### src/rtl/lm_sm_sequencer.sv
// lm_sm_sequencer: IF/ID slot register that expands LM/SM instructions into
// one micro-op per set bit of the register list, lowest bit first, and stalls
// fetch while a multi-register sequence is in progress.
// Optional build macro: LMSM_PERF_CNT_EN adds the perf_seq_stalls counter port.
module lm_sm_sequencer #(
  parameter int DATA_W = 16,
  parameter int LIST_W = 8,
  parameter int OFF_W  = 3
) (
  input  logic              clk,
  input  logic              reset,
  input  logic [DATA_W-1:0] if_ir,
  input  logic [DATA_W-1:0] if_pc,
  input  logic              if_valid,
  output logic              fetch_ready,
  input  logic              id_stall,
  input  logic              flush,
  output logic [DATA_W-1:0] id_ir,
  output logic [DATA_W-1:0] id_pc,
  output logic              id_valid,
  output logic [OFF_W-1:0]  id_off,
  output logic              id_last
`ifdef LMSM_PERF_CNT_EN
  ,
  output logic [15:0]       perf_seq_stalls
`endif
);

  // Slot state; id_valid/id_last are decoded straight from it.
  typedef enum logic [1:0] {
    S_EMPTY  = 2'd0,
    S_SINGLE = 2'd1,
    S_SEQ    = 2'd2
  } state_t;

  state_t             state, state_nxt;
  logic [DATA_W-1:0]  ir_nxt, pc_nxt;
  logic [OFF_W-1:0]   off_nxt;

  logic               is_lmsm;
  logic [LIST_W-1:0]  in_list, in_rest;
  logic [LIST_W-1:0]  cur_list, cur_rest, cur_rest_rest;
  logic [DATA_W-1:0]  lmsm_ir;

  assign id_valid    = (state != S_EMPTY);
  assign id_last     = (state != S_SEQ);
  assign fetch_ready = ~id_stall & ~flush & (~id_valid | id_last);

  // Opcodes 0110 (LM) and 0111 (SM) share the top three bits 011.
  assign is_lmsm  = (if_ir[DATA_W-1 -: 3] == 3'b011);
  assign in_list  = if_ir[LIST_W-1:0];
  // x & (x-1) clears the lowest set bit; zero result means at most one bit set.
  assign in_rest  = in_list & (in_list - LIST_W'(1));
  assign cur_list = id_ir[LIST_W-1:0];
  assign cur_rest = cur_list & (cur_list - LIST_W'(1));
  assign cur_rest_rest = cur_rest & (cur_rest - LIST_W'(1));
  // IR[8] is cleared so decode's priority encoder only sees the list bits.
  assign lmsm_ir  = {if_ir[DATA_W-1:LIST_W+1], 1'b0, in_list};

  // Next-state and slot contents: flush > stall > accept > advance.
  always_comb begin
    state_nxt = state;
    ir_nxt    = id_ir;
    pc_nxt    = id_pc;
    off_nxt   = id_off;
    if (flush) begin
      state_nxt = S_EMPTY;
      off_nxt   = '0;
    end else if (id_stall) begin
      state_nxt = state;
    end else if (fetch_ready) begin
      pc_nxt  = if_pc;
      off_nxt = '0;
      if (!if_valid) begin
        state_nxt = S_EMPTY;
      end else if (!is_lmsm) begin
        ir_nxt    = if_ir;
        state_nxt = S_SINGLE;
      end else if (in_list == '0) begin
        // Empty list: burns the slot for one cycle, nothing issued.
        state_nxt = S_EMPTY;
      end else begin
        ir_nxt    = lmsm_ir;
        state_nxt = (in_rest == '0) ? S_SINGLE : S_SEQ;
      end
    end else begin
      // Only reachable in S_SEQ: step to the next register of the list.
      ir_nxt[LIST_W-1:0] = cur_rest;
      off_nxt            = id_off + OFF_W'(1);
      state_nxt          = (cur_rest_rest == '0) ? S_SINGLE : S_SEQ;
    end
  end

  // State register with synchronous reset.
  always_ff @(posedge clk) begin
    if (reset) begin
      state  <= S_EMPTY;
      id_ir  <= '0;
      id_pc  <= '0;
      id_off <= '0;
    end else begin
      state  <= state_nxt;
      id_ir  <= ir_nxt;
      id_pc  <= pc_nxt;
      id_off <= off_nxt;
    end
  end

`ifdef LMSM_PERF_CNT_EN
  // Counts cycles where an advancing sequence holds fetch off; saturates.
  always_ff @(posedge clk) begin
    if (reset) begin
      perf_seq_stalls <= '0;
    end else if (id_valid && !id_last && !id_stall && !flush &&
                 perf_seq_stalls != 16'hFFFF) begin
      perf_seq_stalls <= perf_seq_stalls + 16'd1;
    end
  end
`endif

endmodule

### config.mk
export PLATFORM = ihp-sg13g2
export DESIGN_NAME = lm_sm_sequencer
export DESIGN_NICKNAME = d
export VERILOG_FILES = /design/src/rtl/lm_sm_sequencer.sv
export SDC_FILE = /design/constraint.sdc
export NUM_CORES = 1
export LEC_CHECK = 0
export BUFFER_PORTS_ARGS = -buffer_cell sg13g2_buf_2
export CAP_MARGIN = 20
export CORE_MARGIN = 30
export CORE_UTILIZATION = 50
export CTS_CLUSTER_SIZE = 5
export DETAILED_ROUTE_END_ITERATION = 8
export HOLD_SLACK_MARGIN = 0.15
export PLACE_DENSITY = 0.8
export SYNTH_ARGS = -nofsm -noshare
export SYNTH_HDL_FRONTEND = slang
export SYNTH_SLANG_ARGS = --single-unit
### constraint.sdc
create_clock -name clk -period 1.55 [get_ports clk]
set_clock_uncertainty 0.2 [all_clocks]
set_input_delay 0 -clock clk [delete_from_list [all_inputs] [get_ports clk]]
set_output_delay 0 -clock clk [all_outputs]
set_load 0.05 [all_outputs]
==> results of run 1 <==
-- metal layers --
layer,global-route usage,part of all wire,vias to the layer above
Metal5,0,0.0042,-
Metal4,0.01592,0.12,13
Metal3,0.1112,0.34,242
Metal2,0.2582,0.53,1352
Metal1,-,-,1248
-- worst max-delay path, stage by stage --
cell and delay, ns:
dlygate4sd3_1 0.44, nor4_2 0.22, nand2_1 0.14, o21ai_1 0.11, buf_2 0.12, buf_2 0.15
o21ai_1 0.11, a21oi_1 0.12
-- metrics by stage --
step	util	area [um^2]	setup TNS (ns)	std cells
2_1_floorplan	-	3825	0	273
5_1_grt	0.8847	6180	-0.02964	459
3_3_place_gp	0.6486	4531	0	356
4_1_cts	0.8800	6147	0	458
6_report	0.8847	6180	0	459
3_5_place_dp	0.6486	4531	0	356
-- cells in the mapped netlist (all sizes together) --
master | number | area, um^2
a21o | 2 | 27.22
a21oi | 43 | 406.4
a221oi | 3 | 43.55
a22oi | 3 | 32.55
and2 | 1 | 9.072
and4 | 1 | 14.52
buf | 13 | 127.0
dfrbpq | 37 | 1813
inv | 8 | 43.55
nand2 | 55 | 399.2
nand2b | 1 | 9.072
nand3 | 4 | 36.29
nand3b | 1 | 12.70
nand4 | 1 | 10.89
nor2 | 18 | 134.3
nor2b | 1 | 9.072
nor3 | 10 | 90.72
nor4 | 4 | 54.43
o21ai | 23 | 208.7
or2 | 5 | 45.36
tiehi | 1 | 7.258
xnor2 | 1 | 14.52
xor2 | 1 | 14.52
-- report_power, final --
group          total [mW]  internal (mW)  switching, mW
clock               0.477          0.219          0.258
combinational       0.418          0.197          0.221
sequential           1.35           1.33         0.0163
-- cell usage in the layout (no fill, tap or decap), types with 3 or more instances in the layout --
| master | count |
|---|---|
| o21ai_1 | 23 |
| a221oi_1 | 3 |
| dfrbpq_1 | 37 |
| tiehi | 37 |
| nor2_1 | 17 |
| a22oi_1 | 3 |
| buf_2 | 76 |
| dlygate4sd3_1 | 90 |
| buf_1 | 19 |
| nand3_1 | 4 |
| or2_1 | 5 |
| a21oi_2 | 4 |
| nor3_1 | 10 |
| inv_1 | 11 |
| nor4_1 | 3 |
| a21oi_1 | 39 |
| buf_4 | 10 |
| nand2_1 | 54 |
-- final cells by class --
cell class	instances	area [um^2]
Fill cell	189	805.6
Inverter	8	43.55
Sequential cell	37	1813
Timing Repair Buffer	187	2326
Multi-Input combinational cell	178	1582
Clock buffer	9	130.6
Clock inverter	3	16.33
Tie cell	37	268.5
-- how the worst max path moves through the flow --
stage                         from  slack (ns)  depth (start not counted)  endpoint
after floorplan           state[0]        0.11                          7  state[0]
after global placement    state[0]        0.16                          7  id_pc[3]
after detailed placement  state[0]        0.14                          7  id_pc[9]
after CTS                 if_ir[2]        0.06                          8  id_ir[9]
after global routing      if_ir[1]       -0.02                          8  id_ir[6]
final                     if_ir[1]        0.02                          8  id_ir[8]
-- timing repair --
action,4_1_cts,5_1_grt
resized for setup,0,8
endpoints found under the setup margin,0,31
hold buffers,90,1
endpoints found under the hold margin,37,1
setup buffers,0,3
-- registers in the layout, indices dropped and copies added (netlist names) --
name    cells
id_ir      16
id_pc      16
id_off      3
state       2
-- cells by family after synthesis --
family,after synthesis,synth area share
compound gates,74,0.2016
buf+inv,21,0.04786
flops,37,0.5087
other cells,1,0.002037
xor+xnor,2,0.008147
simple gates,102,0.2317
==> impl_metrics.ini, run 1 <==
[timing]
min_period_ns = 1.528
slew_viol_final = 0
finalHoldViolations = 0
fin_crit_sh = 0.9860
drv_fanout = 0
whs_ns = 0.1568
postLayoutSetupSlackWorst_ns = 0.02167
setup_viol = 0
tightest_slew_ns = 0.3897
max-slew-margin-rel = 0.8446
max_freq_ghz = 0.6543

[critical_path]
rrSetupSlack_ns = 0.05
cp_data_required_time_ns = 1.44
r2r_start = id_ir[0]
r2r_end = id_ir[6]
cp_max_fo = 8
rr_worst_depth = 5
cp.arrival_ns = 1.42
crit_type = input port to flop
cp-end-kind = flop
start_kind = input port

[finish]
drive_gt1_frac = 0.2048
fin_nets = 495
area_delta_synth_final_pct = 73.42
n_antenna_cell = 0

[logic_synthesis]
syn_avg_cell_area_um2 = 15.04
synth.distinct_cells = 30
synth_seq_cells = 37
synth_area_um2 = 3563
ys_seq_area_frac = 0.5087
synth_cells = 237
yosysWarnings = 1

[hold_path]
hold_class = flop to flop
hold_end = id_ir[5]
hold_path.startpoint = id_ir[5]
min_path_cells = 2

[drt]
drtAntennaViolNets = 0
drt_wl_total_um = 14390
metal4WireLength_um = 1788
first_pass_iters = 5
drt-metal2-wl_um = 7585
drc_errors = 0
viasPerCell = 6.220
drt_iter0_drc = 335
vias = 2855
wl_metal3_um = 4959
avgRoutedWirePerCell_um = 31.36

[die]
dieWidth_um = 144.4
ios = 75
dieArea_um2 = 20860
die-height_um = 144.4
coreArea_um2 = 6985
initial_core_util = 0.5101
n_tap_cell = 0
rows = 22

[grt]
grt_usage = 0.09151
grt_pass1_wl_um = 21380
grt_overflow = 0
grt_max_degree = 9
antenna_found_initial = 0
grt_pass1_vias = 2714

[status]
status = finished, final reports clean

[clocking]
max-clock-path-buffers = 2
cts.sinks = 37
cts_buffers = 9
cts_tree = built
clock-root-buffer = buf_4
worstSkewPairLatency_ns = 0.23
h-tree-depth = 3
path_clk_slew_ns = 0.04

[pwr]
p_leak_nw = 120.0
finalPower_mw = 2.242
peakVddDrop_mv = 4.021
powerDensity_nw_per_um2 = 362.8

[place]
place.gp.congestion = 0.5359
post-dp-hpwl_um = 7379
pre_cts_ws_ns = 0.1412
io_buffers = 74

[flow_run]
max-cap-violations = 0
No activity file was read; power rests on OpenSTA's default activity.
==> run 2: changes to the inputs <==
--- a/config.mk
+++ b/config.mk
@@ -5,9 +5,9 @@
 export SDC_FILE = /design/constraint.sdc
 export NUM_CORES = 1
 export LEC_CHECK = 0
+export ABC_AREA = 1
 export BUFFER_PORTS_ARGS = -buffer_cell sg13g2_buf_2
 export CAP_MARGIN = 20
-export CORE_MARGIN = 30
 export CORE_UTILIZATION = 50
 export CTS_CLUSTER_SIZE = 5
 export DETAILED_ROUTE_END_ITERATION = 8
==> impl_metrics.ini, run 2 <==
[timing]
min_period_ns = 1.626
rsz0062_at_grt = yes
max_freq_ghz = 0.6149
fin_crit_sh = 1.049
drv_fanout = 0
postLayoutSetupSlackWorst_ns = -0.07621
final.setup.tns_ns = -0.1899
slew_viol_final = 0
finalHoldViolations = 0
tightest_slew_ns = 0.2213
setup_viol = 4
max-slew-margin-rel = 0.9117

[critical_path]
r2r_start = id_ir[2]
cp_max_fo = 6
rrSetupSlack_ns = -0.07
cp-end-kind = flop
start_kind = input port
cp_data_required_time_ns = 1.45
cp.arrival_ns = 1.53
crit_start = id_stall
rr_worst_depth = 12
r2r_end = state[0]
crit_type = input port to flop

[die]
coreArea_um2 = 6630
dieWidth_um = 119.0
n_tap_cell = 0
dieArea_um2 = 14160
ios = 75
die-height_um = 119.0
rows = 21
initial_core_util = 0.5320

[place]
pre_cts_ws_ns = 0.1082
place.gp.congestion = 0.4961
io_buffers = 74
post-dp-hpwl_um = 6247

[drt]
first_pass_iters = 5
avgRoutedWirePerCell_um = 28.50
viasPerCell = 5.918
drc_errors = 0
drtAntennaViolNets = 0
drt_iter0_drc = 439
drt_wl_total_um = 13570
vias = 2817

[clocking]
clock-root-buffer = buf_4
max-clock-path-buffers = 2
cts_buffers = 9
cts.sinks = 37
worstSkewPairLatency_ns = 0.23
cts_tree = built
h-tree-depth = 3
path_clk_slew_ns = 0.05

[finish]
final_core_util = 0.9272
mostFrequentLayoutCells = dlygate4sd3_1 (82), buf_2 (78), inv_1 (41), a21oi_1 (38), tiehi (37)
multi_input_area_um2 = 1444
drive_gt1_frac = 0.2311
largestRegisters = id_ir x16, id_pc x16, id_off x3
area_delta_synth_final_pct = 74.28
final_common_cell = dlygate4sd3_1
fill_cells = 162
n_antenna_cell = 0
fin_nets = 512
layout.area.seq_um2 = 1816

[grt]
grt_overflow = 0
grt_pass1_vias = 2583
grt_usage = 0.1230
antenna_found_initial = 0
grt_pass1_wl_um = 18830
grt_max_degree = 9

[logic_synthesis]
synth_area_um2 = 3527
synthTopCellsByCount = a21oi_1 (40), nor2_1 (39), inv_1 (38)
syn_avg_cell_area_um2 = 14.11
synth_top_cell_by_area = dfrbpq_1
yosysWarnings = 1
ys.flop_type = dfrbpq_1
yosys-top-cells-area = dfrbpq_1 (51%), a21oi_1 (10%), nor2_1 (8.0%)
synth_top_area_frac = 0.5139
synth.distinct_cells = 21
ys_seq_area_frac = 0.5139
yosysMostFrequentCell = a21oi_1
synth_cells = 250
synth_seq_cells = 37

[flow_run]
max-cap-violations = 0

[pwr]
powerDensity_nw_per_um2 = 371.5
peakVddDrop_mv = 3.351
p_leak_nw = 101.2

[status]
failed_checks = setup timing
status = finished with violations

[hold_path]
hold_path.startpoint = if_pc[12]
hold_end = id_pc[12]
min_path_cells = 4
hold_class = input port to flop
[run 2: changes by cell type after synthesis, sizes merged, moves of 4 or more]
cell	before	now
nor3	10	4
or2	5	0
inv	8	38
o21ai	23	30
nor2b	1	10
buf	13	9
nor4	4	0
nor2	18	42
nand2	55	30
[run 2: timing repair]
action                                  4_1_cts  5_1_grt
endpoints found under the setup margin        0       24
hold buffers                                 84        0
endpoints found under the hold margin        37        0
resized for setup                             0       17
setup buffers                                 0       10
[run 2: power breakdown]
part | internal, mW | switching, mW
Combinational | 0.198 | 0.228
Sequential | 1.34 | 0.0170
Clock | 0.220 | 0.281
Total | 1.76 | 0.526
[run 2: worst max-delay path, stage by stage]
cell and delay (ns):
dlygate4sd3_1 0.37, buf_2 0.11, nor2_1 0.17, nand2_2 0.14
inv_1 0.16, buf_1 0.17, a21oi_1 0.13, nor2_1 0.13
a21oi_1 0.07, nor2_1 0.08
[run 2: metal layers]
layer,track usage,wire (um),vias to the layer above
Metal1,-,-,1243
Metal2,0.3623,6851,1294
Metal3,0.1476,4697,274
Metal4,0.01108,2008,6
Metal5,0,11,-
[run 2: logic make-up after synthesis]
| group | synth area share |
|---|---|
| buffers and inverters | 0.08642 |
| and+or+nand+nor | 0.2145 |
| other | 0.002058 |
| AOI/OAI and AO/OA | 0.1831 |
| DFF | 0.5139 |
[run 2: per-stage QoR]
step | std cells | total power, mW | hold slack [ns] | instance area, um^2
finish | 476 | 2.284 | 0.1495 | 6147
global route | 476 | 2.344 | 0.1601 | 6147
CTS | 467 | 2.188 | 0.1509 | 6037
detailed placement | 371 | 1.630 | -0.03165 | 4518
global placement | 370 | 1.624 | -0.03419 | 4511
floorplan | 286 | 1.532 | -0.1005 | 3788
[run 2: area by class of cell]
type | count | share of cell area
Clock buffer | 9 | 0.02125
Inverter | 38 | 0.03365
Clock inverter | 3 | 0.002656
Multi-Input combinational cell | 165 | 0.2349
Timing Repair Buffer | 187 | 0.3684
Sequential cell | 37 | 0.2955
Tie cell | 37 | 0.04368
[run 2: worst max path at each step]
stage	endpoint
2_1_floorplan	id_ir[3]
3_3_place_gp	state[0]
3_5_place_dp	state[0]
4_1_cts	id_ir[4]
5_1_grt	state[0]
6_report	id_ir[5]
